$ cat config.mk
export PLATFORM = ihp-sg13g2
export DESIGN_NAME = io_bus_arbiter_flat
export DESIGN_NICKNAME = d
export VERILOG_FILES = /design/src/rtl/io_bus_arbiter_pkg.sv /design/src/rtl/io_bus_interface.sv /design/src/rtl/io_bus_arbiter_rr_select.sv /design/src/rtl/io_bus_arbiter.sv /design/src/flat_wrapper.sv
export SDC_FILE = /design/constraint.sdc
export NUM_CORES = 1
export LEC_CHECK = 0
export CAP_MARGIN = 25
export CORE_MARGIN = 20
export CORE_UTILIZATION = 55
export DETAILED_ROUTE_END_ITERATION = 16
export DONT_BUFFER_PORTS = 1
export GPL_TIMING_DRIVEN = 0
export PLACE_DENSITY = 0.7
export SYNTH_ARGS = -nofsm -noshare
export SYNTH_HDL_FRONTEND = slang
export SYNTH_SLANG_ARGS = --single-unit
$ cat constraint.sdc
create_clock -name clk -period 1.95 [get_ports clk]
set_input_delay 0.195 -clock clk [delete_from_list [all_inputs] [get_ports clk]]
set_output_delay 0.195 -clock clk [all_outputs]
set_load 0.05 [all_outputs]
$ cat src/rtl/io_bus_arbiter_pkg.sv
// Shared types for the non-cached I/O bus arbiter: request/response packets,
// FSM state encoding and the requester-count limit.
`ifndef NUM_CORES
`define NUM_CORES 4
`endif

package io_bus_arbiter_pkg;
    localparam int IO_ARB_MAX_REQUESTERS = 16;
    localparam int DATA_W = 32;
    localparam int ADDR_W = 32;

    typedef logic [3:0] core_id_t;
    typedef logic [1:0] thread_idx_t;

    typedef struct packed {
        logic              store;
        thread_idx_t       thread_idx;
        logic [ADDR_W-1:0] address;
        logic [DATA_W-1:0] value;
    } ioreq_packet_t;

    typedef struct packed {
        core_id_t          core;
        thread_idx_t       thread_idx;
        logic [DATA_W-1:0] read_value;
    } iorsp_packet_t;

    typedef enum logic [1:0] {
        IDLE      = 2'd0,
        ISSUE     = 2'd1,
        READ_WAIT = 2'd2,
        RESPOND   = 2'd3
    } io_arb_state_t;
endpackage

$ cat src/rtl/io_bus_interface.sv
// Single-beat peripheral register bus; the arbiter is the only master.
interface io_bus_interface;
    logic [io_bus_arbiter_pkg::ADDR_W-1:0] address;
    logic                                  write_en;
    logic [io_bus_arbiter_pkg::DATA_W-1:0] write_data;
    logic                                  read_en;
    logic [io_bus_arbiter_pkg::DATA_W-1:0] read_data;

    modport master (output address, write_en, write_data, read_en, input read_data);
    modport slave  (input address, write_en, write_data, read_en, output read_data);
endinterface

$ cat src/rtl/io_bus_arbiter_rr_select.sv
// Combinational round-robin pick: first valid index at or above rr_ptr, wrapping.
module io_arbiter_rr_select #(
    parameter int NUM_REQUESTERS = 4,
    parameter int IDX_W          = 2
) (
    input  logic [NUM_REQUESTERS-1:0] valid,
    input  logic [IDX_W-1:0]          rr_ptr,
    output logic [NUM_REQUESTERS-1:0] grant_oh,
    output logic [IDX_W-1:0]          grant_idx
);
    logic found;
    int   pos;

    always_comb begin
        grant_oh  = '0;
        grant_idx = '0;
        found     = 1'b0;
        pos       = 0;
        for (int i = 0; i < NUM_REQUESTERS; i++) begin
            pos = int'(rr_ptr) + i;
            if (pos >= NUM_REQUESTERS) pos = pos - NUM_REQUESTERS;
            if (!found && valid[pos]) begin
                found         = 1'b1;
                grant_oh[pos] = 1'b1;
                grant_idx     = IDX_W'(pos);
            end
        end
    end
endmodule

$ cat src/rtl/io_bus_arbiter.sv
// Round-robin arbiter sharing the I/O bus between cores, one access in flight.
// Optional performance pulses are built only when IO_ARB_PERF_EN is defined.
module io_bus_arbiter
    import io_bus_arbiter_pkg::*;
#(
    parameter int NUM_REQUESTERS = `NUM_CORES
) (
    input  logic                      clk,
    input  logic                      reset_n,
    input  logic [NUM_REQUESTERS-1:0] ioreq_valid,
    input  ioreq_packet_t             ioreq [NUM_REQUESTERS],
    output logic [NUM_REQUESTERS-1:0] ioreq_ready,
    output logic                      iorsp_valid,
    output iorsp_packet_t             iorsp,
    io_bus_interface.master           io_bus,
    output logic                      perf_io_conflict,
    output logic                      perf_io_read,
    output logic                      perf_io_write
);
    localparam int IDX_W = (NUM_REQUESTERS > 1) ? $clog2(NUM_REQUESTERS) : 1;

    if (NUM_REQUESTERS < 1 || NUM_REQUESTERS > IO_ARB_MAX_REQUESTERS) begin : g_param_check
        $error("io_bus_arbiter: NUM_REQUESTERS out of range 1..%0d", IO_ARB_MAX_REQUESTERS);
    end

    io_arb_state_t             state, state_next;
    logic [IDX_W-1:0]          rr_ptr, winner_idx, winner_p1;
    logic [NUM_REQUESTERS-1:0] winner_oh;
    logic                      grant, store_p1;
    thread_idx_t               thread_p1;
    ioreq_packet_t             winner_req;

    io_arbiter_rr_select #(.NUM_REQUESTERS(NUM_REQUESTERS), .IDX_W(IDX_W)) u_select (
        .valid     (ioreq_valid),
        .rr_ptr    (rr_ptr),
        .grant_oh  (winner_oh),
        .grant_idx (winner_idx)
    );

    function automatic logic [IDX_W-1:0] ptr_after(input logic [IDX_W-1:0] idx);
        if (int'(idx) >= NUM_REQUESTERS - 1) return '0;
        return idx + 1'b1;
    endfunction

    assign winner_req  = ioreq[winner_idx];
    // Gated by reset_n so no grant pulse is seen while the arbiter is held in reset.
    assign grant       = reset_n && (state == IDLE) && (|ioreq_valid);
    assign ioreq_ready = grant ? winner_oh : '0;

    always_ff @(posedge clk or negedge reset_n) begin
        if (!reset_n) state <= IDLE;
        else          state <= state_next;
    end

    always_comb begin
        state_next = state;
        case (state)
            IDLE:      if (|ioreq_valid) state_next = ISSUE;
            ISSUE:     state_next = store_p1 ? RESPOND : READ_WAIT;
            READ_WAIT: state_next = RESPOND;
            RESPOND:   state_next = IDLE;
            default:   state_next = IDLE;
        endcase
    end

    // grant -> p1: winner identity kept for the response tag
    always_ff @(posedge clk) begin
        if (grant) begin
            winner_p1 <= winner_idx;
            store_p1  <= winner_req.store;
            thread_p1 <= winner_req.thread_idx;
        end
    end

    always_ff @(posedge clk or negedge reset_n) begin
        if (!reset_n) begin
            rr_ptr            <= '0;
            io_bus.address    <= '0;
            io_bus.write_data <= '0;
            io_bus.write_en   <= 1'b0;
            io_bus.read_en    <= 1'b0;
            iorsp_valid       <= 1'b0;
            iorsp             <= '0;
        end else begin
            io_bus.write_en <= 1'b0;
            io_bus.read_en  <= 1'b0;
            iorsp_valid     <= 1'b0;
            case (state)
                IDLE: if (grant) begin
                    rr_ptr            <= ptr_after(winner_idx);
                    io_bus.address    <= winner_req.address;
                    io_bus.write_data <= winner_req.value;
                    io_bus.write_en   <= winner_req.store;
                    io_bus.read_en    <= !winner_req.store;
                end
                ISSUE: if (store_p1) begin
                    iorsp_valid <= 1'b1;
                    iorsp       <= '{core: core_id_t'(winner_p1), thread_idx: thread_p1,
                                     read_value: '0};
                end
                READ_WAIT: begin
                    iorsp_valid <= 1'b1;
                    iorsp       <= '{core: core_id_t'(winner_p1), thread_idx: thread_p1,
                                     read_value: io_bus.read_data};
                end
                default: ;
            endcase
        end
    end

`ifdef IO_ARB_PERF_EN
    logic [NUM_REQUESTERS-1:0] other_oh;
    logic [IDX_W-1:0]          other_idx;

    // A second pick over the losers finds whether anyone else was waiting.
    io_arbiter_rr_select #(.NUM_REQUESTERS(NUM_REQUESTERS), .IDX_W(IDX_W)) u_conflict (
        .valid     (ioreq_valid & ~winner_oh),
        .rr_ptr    (rr_ptr),
        .grant_oh  (other_oh),
        .grant_idx (other_idx)
    );

    assign perf_io_conflict = grant && other_oh[other_idx];
    assign perf_io_read     = io_bus.read_en;
    assign perf_io_write    = io_bus.write_en;
`else
    assign perf_io_conflict = 1'b0;
    assign perf_io_read     = 1'b0;
    assign perf_io_write    = 1'b0;
`endif
endmodule

$ cat src/flat_wrapper.sv
// flat-port wrapper written by rule: the top's interface ports become plain ports
module io_bus_arbiter_flat import io_bus_arbiter_pkg::*;
#(
    parameter int NUM_REQUESTERS = `NUM_CORES
)
  (clk, reset_n, ioreq_valid, ioreq, ioreq_ready, iorsp_valid, iorsp, perf_io_conflict, perf_io_read, perf_io_write, io_bus_address, io_bus_write_en, io_bus_write_data, io_bus_read_en, io_bus_read_data);
  io_bus_interface io_bus_i ();
  input  logic clk;
  input  logic reset_n;
  input  logic [NUM_REQUESTERS-1:0] ioreq_valid;
  input  ioreq_packet_t ioreq[NUM_REQUESTERS];
  output logic [NUM_REQUESTERS-1:0] ioreq_ready;
  output logic iorsp_valid;
  output iorsp_packet_t iorsp;
  output logic perf_io_conflict;
  output logic perf_io_read;
  output logic perf_io_write;
  output wire logic [$bits(io_bus_i.address)-1:0] io_bus_address;
  output wire logic [$bits(io_bus_i.write_en)-1:0] io_bus_write_en;
  output wire logic [$bits(io_bus_i.write_data)-1:0] io_bus_write_data;
  output wire logic [$bits(io_bus_i.read_en)-1:0] io_bus_read_en;
  input wire logic [$bits(io_bus_i.read_data)-1:0] io_bus_read_data;
  assign io_bus_address = io_bus_i.address;
  assign io_bus_write_en = io_bus_i.write_en;
  assign io_bus_write_data = io_bus_i.write_data;
  assign io_bus_read_en = io_bus_i.read_en;
  assign io_bus_i.read_data = io_bus_read_data;
  io_bus_arbiter #(.NUM_REQUESTERS(NUM_REQUESTERS)) u_core (.clk(clk), .reset_n(reset_n), .ioreq_valid(ioreq_valid), .ioreq(ioreq), .ioreq_ready(ioreq_ready), .iorsp_valid(iorsp_valid), .iorsp(iorsp), .io_bus(io_bus_i), .perf_io_conflict(perf_io_conflict), .perf_io_read(perf_io_read), .perf_io_write(perf_io_write));
endmodule
==> results of run 1 <==
cells by family (layout without fill, tap and decap cells):
kind of cell,after synthesis,after routing,share of synthesized area (%)
and+or+nand+nor,365,365,28.2
AOI/OAI and AO/OA,184,184,15.2
xor gates and xnor gates,1,1,0.107
buffers and inverters,216,338,14.9
other,2,10,0.107
DFF,112,112,40.4
muxes,7,7,1.08
cells in the mapped netlist (all sizes together):
cell type / instances / share of area [%]
tiehi: 1 / 0.053
and2: 2 / 0.13
nand3b: 3 / 0.28
a21oi: 11 / 0.78
nor3: 1 / 0.067
nand2b: 4 / 0.27
or4: 1 / 0.11
a22oi: 32 / 2.6
buf: 112 / 11
inv: 104 / 4.2
nor2b: 4 / 0.27
and3: 2 / 0.19
or2: 4 / 0.27
or3: 66 / 6.2
nand4: 198 / 16
nand3: 1 / 0.067
nand2: 69 / 3.7
tielo: 1 / 0.053
mux4: 1 / 0.28
dfrbpq: 112 / 40
xor2: 1 / 0.11
a21o: 68 / 7.0
o21ai: 73 / 4.9
mux2: 6 / 0.80
nor4: 2 / 0.32
nor2: 8 / 0.45
routing by layer:
metal	GRT usage, %	share of wire [%]	vias to the layer above
Metal1	-	-	3542
Metal2	36.8	46	3848
Metal3	24.7	46	585
Metal4	1.60	7.9	33
Metal5	0	0.53	-
flip-flops by register name, summed over array words and instances, names as in the netlist:
name	cells
u_core.thread_p1	2
u_core.winner_p1	2
u_core.rr_ptr	2
u_core.io_bus.read_en	1
u_core.iorsp	36
u_core.state	2
u_core.io_bus.write_en	1
u_core.io_bus.address	32
u_core.store_p1	1
u_core.io_bus.write_data	32
u_core.iorsp_valid	1
placed cells by master, fill, tap and decap left out, types with 2 or more instances in the layout:
master	n
nand4_1	198
dfrbpq_1	111
buf_1	105
inv_1	104
o21ai_1	73
nand2_1	69
or3_1	66
buf_2	63
a21o_2	44
a22oi_1	32
a21o_1	24
buf_16	22
buf_4	21
buf_8	14
a21oi_1	10
dlygate4sd3_1	9
nor2_1	6
mux2_1	6
tielo	5
tiehi	5
nand2b_1	4
or2_1	4
nor2b_1	4
nand3b_1	3
and3_1	2
and2_1	2
nor4_2	2
nor2_2	2
power groups by stage:
stage	registers (mW)	logic, mW	clock network (mW)
2_1_floorplan	6.29	2.45	0
3_3_place_gp	6.58	3.06	0
4_1_cts	6.57	3.54	1.90
6_report	6.55	3.66	1.89
5_1_grt	6.64	3.95	1.97
3_5_place_dp	6.59	3.50	0
metrics by stage:
stage               power, mW  cell area, um2  worst slack [ps]
floorplan                8.74           13600               569
global placement         9.64           13600               295
detailed placement       10.1           14300              -290
CTS                      12.0           15200              7.41
global route             12.5           15300              8.57
finish                   12.1           15300               118
how the worst max path moves through the flow:
stage,from,end,slack [ps],cells after the start
6_report,u_core.rr_ptr[0],ioreq_ready[3],120,9
5_1_grt,u_core.rr_ptr[0],ioreq_ready[3],9,9
4_1_cts,u_core.rr_ptr[1],u_core.io_bus.write_data[10],7,12
3_5_place_dp,u_core.rr_ptr[1],u_core.io_bus.write_data[26],-290,13
3_3_place_gp,u_core.rr_ptr[1],ioreq_ready[3],300,7
2_1_floorplan,u_core.rr_ptr[1],ioreq_ready[3],570,7
repair_timing:
| action | in CTS | in global routing |
|---|---|---|
| hold buffers | 9 | 0 |
| resized for setup | 9 | 9 |
| endpoints found under the setup margin | 55 | 51 |
| setup buffers | 1 | 0 |
| endpoints found under the hold margin | 9 | 0 |
| pin swaps | 2 | 3 |
final cells by class:
type                       count  area share, %
buffer                       112           9.60
clock buffer                  17           4.90
inverter                     104           3.70
multi-input combinational    557           39.6
sequential                   112           35.9
tie                           10          0.475
timing repair buffer         105           5.86
worst max-delay path, delay by kind of cell (launching register included):
| family | cells | cell delay, ps |
|---|---|---|
| buffers and inverters | 5 | 520 |
| AND/OR/NAND/NOR | 3 | 510 |
| AO/OA/AOI/OAI | 1 | 90 |
| flip-flops | 1 | 200 |
==> impl_metrics.json, run 1 <==
{
  "status": "finished with violations",
  "violations": "max-fanout violations",
  "die_area_um2": 38800,
  "root_buffer": "buf_8",
  "metal4_length_um": 3710,
  "synth.distinct_cells": 33,
  "drt_iter0_markers": 786,
  "reg2reg_from": "u_core.rr_ptr[1]",
  "final_hold_viol_count": 0,
  "vias": 8008,
  "switching_share_pct": 39.4,
  "finalSetupViolations": 0,
  "core_um2": 23700,
  "dr_wl_metal3_um": 21200,
  "drive_above_1_share_pct": 16.7,
  "fin_cells": 1017,
  "intPower_mw": 7.34,
  "p_sw_mw": 4.76,
  "finClkSkew_ps": 7.07,
  "placed_cells": 988,
  "nWellTaps": 0,
  "r2r_end": "u_core.io_bus.write_data[26]",
  "cts.sinks": 112,
  "fin_crit_sh_pct": 93.9,
  "cts_tree": "built",
  "vdd_drop_max_mv": 11.4,
  "regArea_um2": 5490,
  "rows": 40,
  "rsz0062_at_grt": "no",
  "post-route-util_pct": 64.6,
  "fillers": 1186,
  "wirelength_um": 46600,
  "path_clk_slew_ps": 30,
  "insertion_delay_ps": 300,
  "avgSynthCellArea_um2": 15.3,
  "path_cells": "buf_4 > buf_4 > or2_1 > a21oi_2 > or4_1 > buf_4 > buf_4 > buf_4 > nor2_2",
  "drc": 0,
  "finalSetupTns_ps": 0,
  "antenna_found_initial": 0,
  "hold_ws_ps": 2.10,
  "multi_input_area_um2": 6050,
  "track_usage_pct": 15.4,
  "cts_buffers": 17,
  "area_growth_pct": 12.6,
  "worst_ep_required_time_ps": 1750,
  "grt_max_degree": 111,
  "start_util_pct": 57.4,
  "r2r_cells": 14,
  "syn-instance-count": 887,
  "grt_pass1_vias": 7724,
  "diodes": 0,
  "clock_path_buffers": 2,
  "crit_path_start_kind": "flop",
  "hpwlAfterDp_um": 38400,
  "cp_max_fo": 8,
  "regToRegSetupSlack_ps": 160,
  "cp_slowest_stage_delay_ps": 220,
  "vias_per_cell": 7.87,
  "gp_congestion": 0.680,
  "p_seq_share_pct": 54.1,
  "slew_viol_final": 0,
  "grt_pass1_wl_um": 65100,
  "final_nets": 1325,
  "ys_warn_count": 1,
  "slew_headroom_pct": 72.3,
  "drv_fanout": 1,
  "drt-metal2-wl_um": 21500,
  "cts_max_level": 4,
  "crit_type": "flop to output pin",
  "end_kind": "output pin",
  "worst_pin_slew_ps": 694,
  "timing.critical_path.mode_cell": "buf_4",
  "p_comb_share_pct": 30.3,
  "die_x_um": 197,
  "power_density_nw_per_um2": 791,
  "leakagePower_nw": 624,
  "io_buffers": 0,
  "fin_crit_ps": 1830,
  "die_h_um": 197,
  "gr-total-overflow": 0,
  "worstPathArrival_ps": 1640,
  "drv_cap": 0,
  "wl_per_cell_um": 45.9,
  "clock.fmax_ghz": 0.546,
  "power_frac_clock_pct": 15.6,
  "top_level_ports": 418,
  "ant_nets": 0,
  "first_pass_iters": 5,
  "seq_area_frac_synth_pct": 40.4,
  "synth.ff_latch_count": 112,
  "crit_slowest_cell": "nor2_2",
  "syn_area_um2": 13600,
  "hp-class": "input port to asynchronous set/reset pin"
}
Power figures use the tool's default switching activity.
==> inputs of run 2 (changes only) <==
Settings changed: CORE_ASPECT_RATIO from default to 0.7.
==> impl_metrics.json, run 2 (synthesis gave the netlist of run 1 again) <==
{
  "crit_slowest_cell": "dfrbpq_2",
  "hpwlAfterDp_um": 38200,
  "timing.critical_path.mode_cell": "buf_4",
  "fin_cells": 1013,
  "gr-total-overflow": 0,
  "vias_per_cell": 7.76,
  "vdd_drop_max_mv": 11.2,
  "rsz0062_at_grt": "no",
  "start_util_pct": 56.4,
  "clock.fmax_ghz": 0.535,
  "insertion_delay_ps": 300,
  "drc": 0,
  "fin_crit_ps": 1870,
  "top_register": "u_core.iorsp",
  "worstPathArrival_ps": 1670,
  "clock_path_buffers": 2,
  "grt_max_degree": 111,
  "rows": 34,
  "crit_buf_inv": 5,
  "drv_cap": 0,
  "power_frac_clock_pct": 15.9,
  "p_sw_mw": 4.78,
  "cp_slowest_stage_delay_ps": 220,
  "cp_max_fo": 8,
  "root_buffer": "buf_8",
  "track_usage_pct": 15.1,
  "leakagePower_nw": 650,
  "grt_pass1_wl_um": 64500,
  "cts_tree": "built",
  "core_um2": 24100,
  "placed_cells": 988,
  "path_cells": "buf_8 > buf_4 > nand2b_1 > nand3_1 > or4_1 > buf_2 > buf_4 > buf_4 > nor2_2",
  "drt_iter0_markers": 558,
  "end_kind": "output pin",
  "worst_ep_required_time_ps": 1750,
  "drive_above_1_share_pct": 16.7,
  "area_growth_pct": 12.0,
  "cts.sinks": 112,
  "path_clk_slew_ps": 30,
  "final_cell_mix": "nand4_1, dfrbpq_1, buf_1",
  "fin_crit_sh_pct": 95.8,
  "final_hold_viol_count": 0,
  "antenna_found_initial": 0,
  "ant_nets": 0,
  "slew_viol_final": 0,
  "grt_pass1_vias": 7899,
  "p_seq_share_pct": 54.3,
  "vias": 7863,
  "reg_top3": "u_core.iorsp x36, u_core.io_bus.address x32, u_core.io_bus.write_data x32",
  "finClkSkew_ps": 4.10,
  "diodes": 0,
  "placed_cell_area_um2": 14300,
  "crit_path_start_kind": "flop",
  "cts_buffers": 17,
  "top_level_ports": 418,
  "intPower_mw": 7.32,
  "first_pass_iters": 4,
  "hp-class": "input port to asynchronous set/reset pin",
  "largest_register_ffs": 36,
  "design_area_um2": 15200,
  "power_density_nw_per_um2": 796,
  "die_h_um": 171,
  "p_comb_share_pct": 29.9,
  "switching_share_pct": 39.5,
  "nWellTaps": 0,
  "final_common_cell": "nand4_1",
  "wl_per_cell_um": 45.6,
  "io_buffers": 0,
  "slew_headroom_pct": 71.8,
  "violations": "max-fanout violations",
  "die_area_um2": 39000,
  "gp_congestion": 0.656,
  "worst_pin_slew_ps": 707,
  "finalSetupViolations": 0,
  "crit_type": "flop to output pin",
  "cts_max_level": 4,
  "die_x_um": 228,
  "wirelength_um": 46200,
  "post-route-util_pct": 63.2,
  "final_nets": 1321,
  "crit_family": "simple AND/OR/NAND/NOR gates",
  "status": "finished with violations",
  "drv_fanout": 1
}
==> run 2: repair_timing <==
| item | CTS | global route |
|---|---|---|
| resized for setup | 9 | 6 |
| pin swaps | 2 | 1 |
| hold buffers | 5 | 0 |
| endpoints found under the hold margin | 5 | 0 |
| setup buffers | 1 | 0 |
| endpoints found under the setup margin | 57 | 47 |
==> run 2: stage by stage <==
step / setup WS [ps] / TNS [ps] / hold slack, ps / power, mW
global placement: 341 / 0 / 274 / 9.65
global route: 4.18 / 0 / 4.28 / 12.5
finish: 81.3 / 0 / 3.67 / 12.1
CTS: 3.33 / 0 / 0.159 / 12.0
detailed placement: -288 / -9830 / 283 / 10.1
floorplan: 569 / 0 / 262 / 8.74
==> run 2: layout make-up <==
type | instances | area (um2)
Timing Repair Buffer | 101 | 813
Tie cell | 10 | 72.6
Fill cell | 1222 | 8860
Multi-Input combinational cell | 557 | 6050
Sequential cell | 112 | 5490
Inverter | 104 | 566
Clock buffer | 17 | 749
Buffer | 112 | 1460
==> run 2: worst paths after layout <==
path	slack, ps	endpoint	startpoint	cells past startpoint
min in group clk	20	u_core.iorsp[21]	io_bus_read_data[21]	2
worst min register to register	290	u_core.winner_p1[0]	u_core.winner_p1[0]	2
worst min-delay path	4	u_core.iorsp[4]	reset_n	0
worst max register to register	100	u_core.io_bus.write_data[20]	u_core.rr_ptr[1]	13
worst max-delay path	80	ioreq_ready[3]	u_core.rr_ptr[1]	9
max in group asynchronous	1870	u_core.io_bus.address[20]	reset_n	0
==> run 2: power groups by stage <==
| stage | clock (mW) | sequential (mW) | combinational [mW] |
|---|---|---|---|
| after floorplan | 0 | 6.29 | 2.45 |
| after global placement | 0 | 6.58 | 3.06 |
| after detailed placement | 0 | 6.58 | 3.49 |
| after CTS | 1.92 | 6.57 | 3.51 |
| after global routing | 1.99 | 6.63 | 3.89 |
| final | 1.92 | 6.57 | 3.61 |
==> run 2: layer usage <==
metal	share of wire, %	GRT usage (%)	wire (um)	up-vias
Metal3	45	24.4	21000	445
Metal2	48	36.6	22300	3886
Metal4	5.8	0.786	2680	10
Metal5	0.36	0.0714	167	-
Metal1	-	-	-	3522
==> run 2: worst reg2reg max path, delay by kind of cell, from the launching register on <==
family / cells / stage delay, ps
buf+inv: 8 / 970
simple gates: 5 / 540
flops: 1 / 220
==> inputs of run 3 (changes only) <==
--- a/config.mk
+++ b/config.mk
@@ -8,5 +8,4 @@
 export CAP_MARGIN = 25
 export CORE_ASPECT_RATIO = 0.7
-export CORE_MARGIN = 20
 export CORE_UTILIZATION = 55
 export DETAILED_ROUTE_END_ITERATION = 16
@@ -14,4 +13,5 @@
 export GPL_TIMING_DRIVEN = 0
 export PLACE_DENSITY = 0.7
+export SETUP_SLACK_MARGIN = 0.2
 export SYNTH_ARGS = -nofsm -noshare
 export SYNTH_HDL_FRONTEND = slang
==> constraint.sdc (replaced) <==
create_clock -name clk -period 1.95 [get_ports clk]
set_input_delay 0.195 -clock clk [delete_from_list [all_inputs] [get_ports clk]]
set_output_delay 0.195 -clock clk [all_outputs]
set_load 0.1 [all_outputs]
==> impl_metrics.json, run 3 (synthesis gave the netlist of run 1 again) <==
{
  "status": "finished with violations",
  "violations": "max-fanout violations",
  "power_density_nw_per_um2": 888,
  "top_register": "u_core.iorsp",
  "wirelength_um": 45900,
  "drv_fanout": 1,
  "core_um2": 24100,
  "rsz0062_at_grt": "yes",
  "nWellTaps": 0,
  "final_hold_viol_count": 0,
  "clock_path_buffers": 2,
  "hp-class": "input port to asynchronous set/reset pin",
  "first_pass_iters": 4,
  "slew_headroom_pct": 71.3,
  "top_level_ports": 418,
  "gp_congestion": 0.646,
  "finalSetupViolations": 0,
  "finClkSkew_ps": 5.38,
  "multi_input_area_um2": 6060,
  "leakagePower_nw": 632,
  "cts_max_level": 4,
  "pre_cts_ws_ps": -266,
  "hold_ws_ps": 9.57,
  "worst_ep_required_time_ps": 1750,
  "dr_wl_metal3_um": 21100,
  "fillers": 1214,
  "drt-metal2-wl_um": 21900,
  "crit_type": "flop to output pin",
  "drv_cap": 0,
  "cts.sinks": 112,
  "largest_register_ffs": 36,
  "hpwlAfterDp_um": 37300,
  "root_buffer": "buf_8",
  "fin_crit_ps": 1770,
  "grt_max_degree": 111,
  "grt_pass1_wl_um": 64700,
  "vias": 8037,
  "final_cell_mix": "nand4_1, dfrbpq_1, inv_1",
  "drt_iter0_markers": 716,
  "io_buffers": 0,
  "cp_max_fo": 5,
  "vdd_drop_max_mv": 13.8,
  "crit_path_start_kind": "flop",
  "gr-total-overflow": 0,
  "worst_pin_slew_ps": 720,
  "rows": 34,
  "die_area_um2": 37100,
  "die_x_um": 223,
  "finalSetupTns_ps": 0,
  "vias_per_cell": 7.77,
  "path_cells": "buf_8 > buf_16 > buf_1 > nand2b_1 > a21oi_1 > a21oi_1 > nor3_2",
  "die_h_um": 166,
  "ant_nets": 0,
  "clock.fmax_ghz": 0.564,
  "start_util_pct": 56.4,
  "worstPathArrival_ps": 1580,
  "crit_buf_inv": 3,
  "drive_above_1_share_pct": 18.2,
  "cp_slowest_stage_delay_ps": 580,
  "insertion_delay_ps": 300,
  "slew_viol_final": 0,
  "crit_family": "simple AND/OR/NAND/NOR gates",
  "timing.critical_path.mode_cell": "a21oi_1",
  "antenna_found_initial": 0,
  "end_kind": "output pin",
  "final_nets": 1343,
  "cts_buffers": 17,
  "track_usage_pct": 15.7,
  "drc": 0,
  "grt_pass1_vias": 7721,
  "crit_slowest_cell": "nor3_2",
  "setup_ws_ps": 176,
  "diodes": 0,
  "cts_tree": "built",
  "wl_per_cell_um": 44.4,
  "final_common_cell": "nand4_1",
  "metal4_length_um": 2950,
  "fin_crit_sh_pct": 91.0,
  "path_clk_slew_ps": 30,
  "reg_top3": "u_core.iorsp x36, u_core.io_bus.address x32, u_core.io_bus.write_data x32",
  "area_growth_pct": 15.4,
  "regArea_um2": 5490
}
==> run 3: cell types whose count changed in the layout (fill, tap and decap cells not counted), sizes merged <==
cell         previous run  this run
dlygate4sd3             5        15
buf                   225       237
==> run 3: cell type report <==
class	instances	share of cell area [%]
buffer	112	9.72
timing repair buffer	123	7.70
multi-input combinational	557	38.7
inverter	104	3.61
sequential	112	35.0
clock buffer	17	4.78
tie	10	0.463
==> run 3: repair_timing <==
item	in CTS	in global routing
gates resized for setup	35	14
hold buffers	12	3
setup endpoints to repair	65	43
setup buffers	10	3
pin swaps	5	7
hold endpoints to repair	12	4
==> run 3: routing by layer <==
layer / GRT usage [%] / up-vias / share of wire (%)
Metal4: 0.417 / 8 / 6.4
Metal5: 0 / - / 0.081
Metal2: 37.6 / 3927 / 48
Metal3: 25.7 / 535 / 46
Metal1: - / 3567 / -
==> run 3: metrics by stage <==
| step | total power, mW | instance area (um2) | utilization [%] | instances |
|---|---|---|---|---|
| 6_report | 13.9 | 15700 | 65.1 | 1035 |
| 5_1_grt | 14.4 | 15700 | 65.1 | 1035 |
| 4_1_cts | 13.8 | 15500 | 64.6 | 1027 |
| 3_5_place_dp | 11.7 | 14300 | 59.5 | 988 |
| 3_3_place_gp | 11.2 | 13600 | 56.7 | 895 |
| 2_1_floorplan | 10.4 | 13600 | - | 895 |
==> run 3: path summary, 6_finish.rpt <==
check,from,endpoint,slack (ps),cells after the start
min in group clk,io_bus_read_data[4],u_core.iorsp[4],20,2
max in group asynchronous,reset_n,u_core.iorsp[5],1500,1
worst max-delay path,u_core.rr_ptr[1],ioreq_ready[2],180,7
worst min register to register,u_core.winner_p1[0],u_core.winner_p1[0],290,2
worst max register to register,u_core.rr_ptr[1],u_core.io_bus.address[7],240,13
worst min-delay path,reset_n,u_core.iorsp[10],10,0
==> run 3: power by group <==
| part | internal [mW] | switching (mW) |
|---|---|---|
| combinational | 1.71 | 2.18 |
| sequential | 4.55 | 3.58 |
| clock | 1.23 | 0.675 |
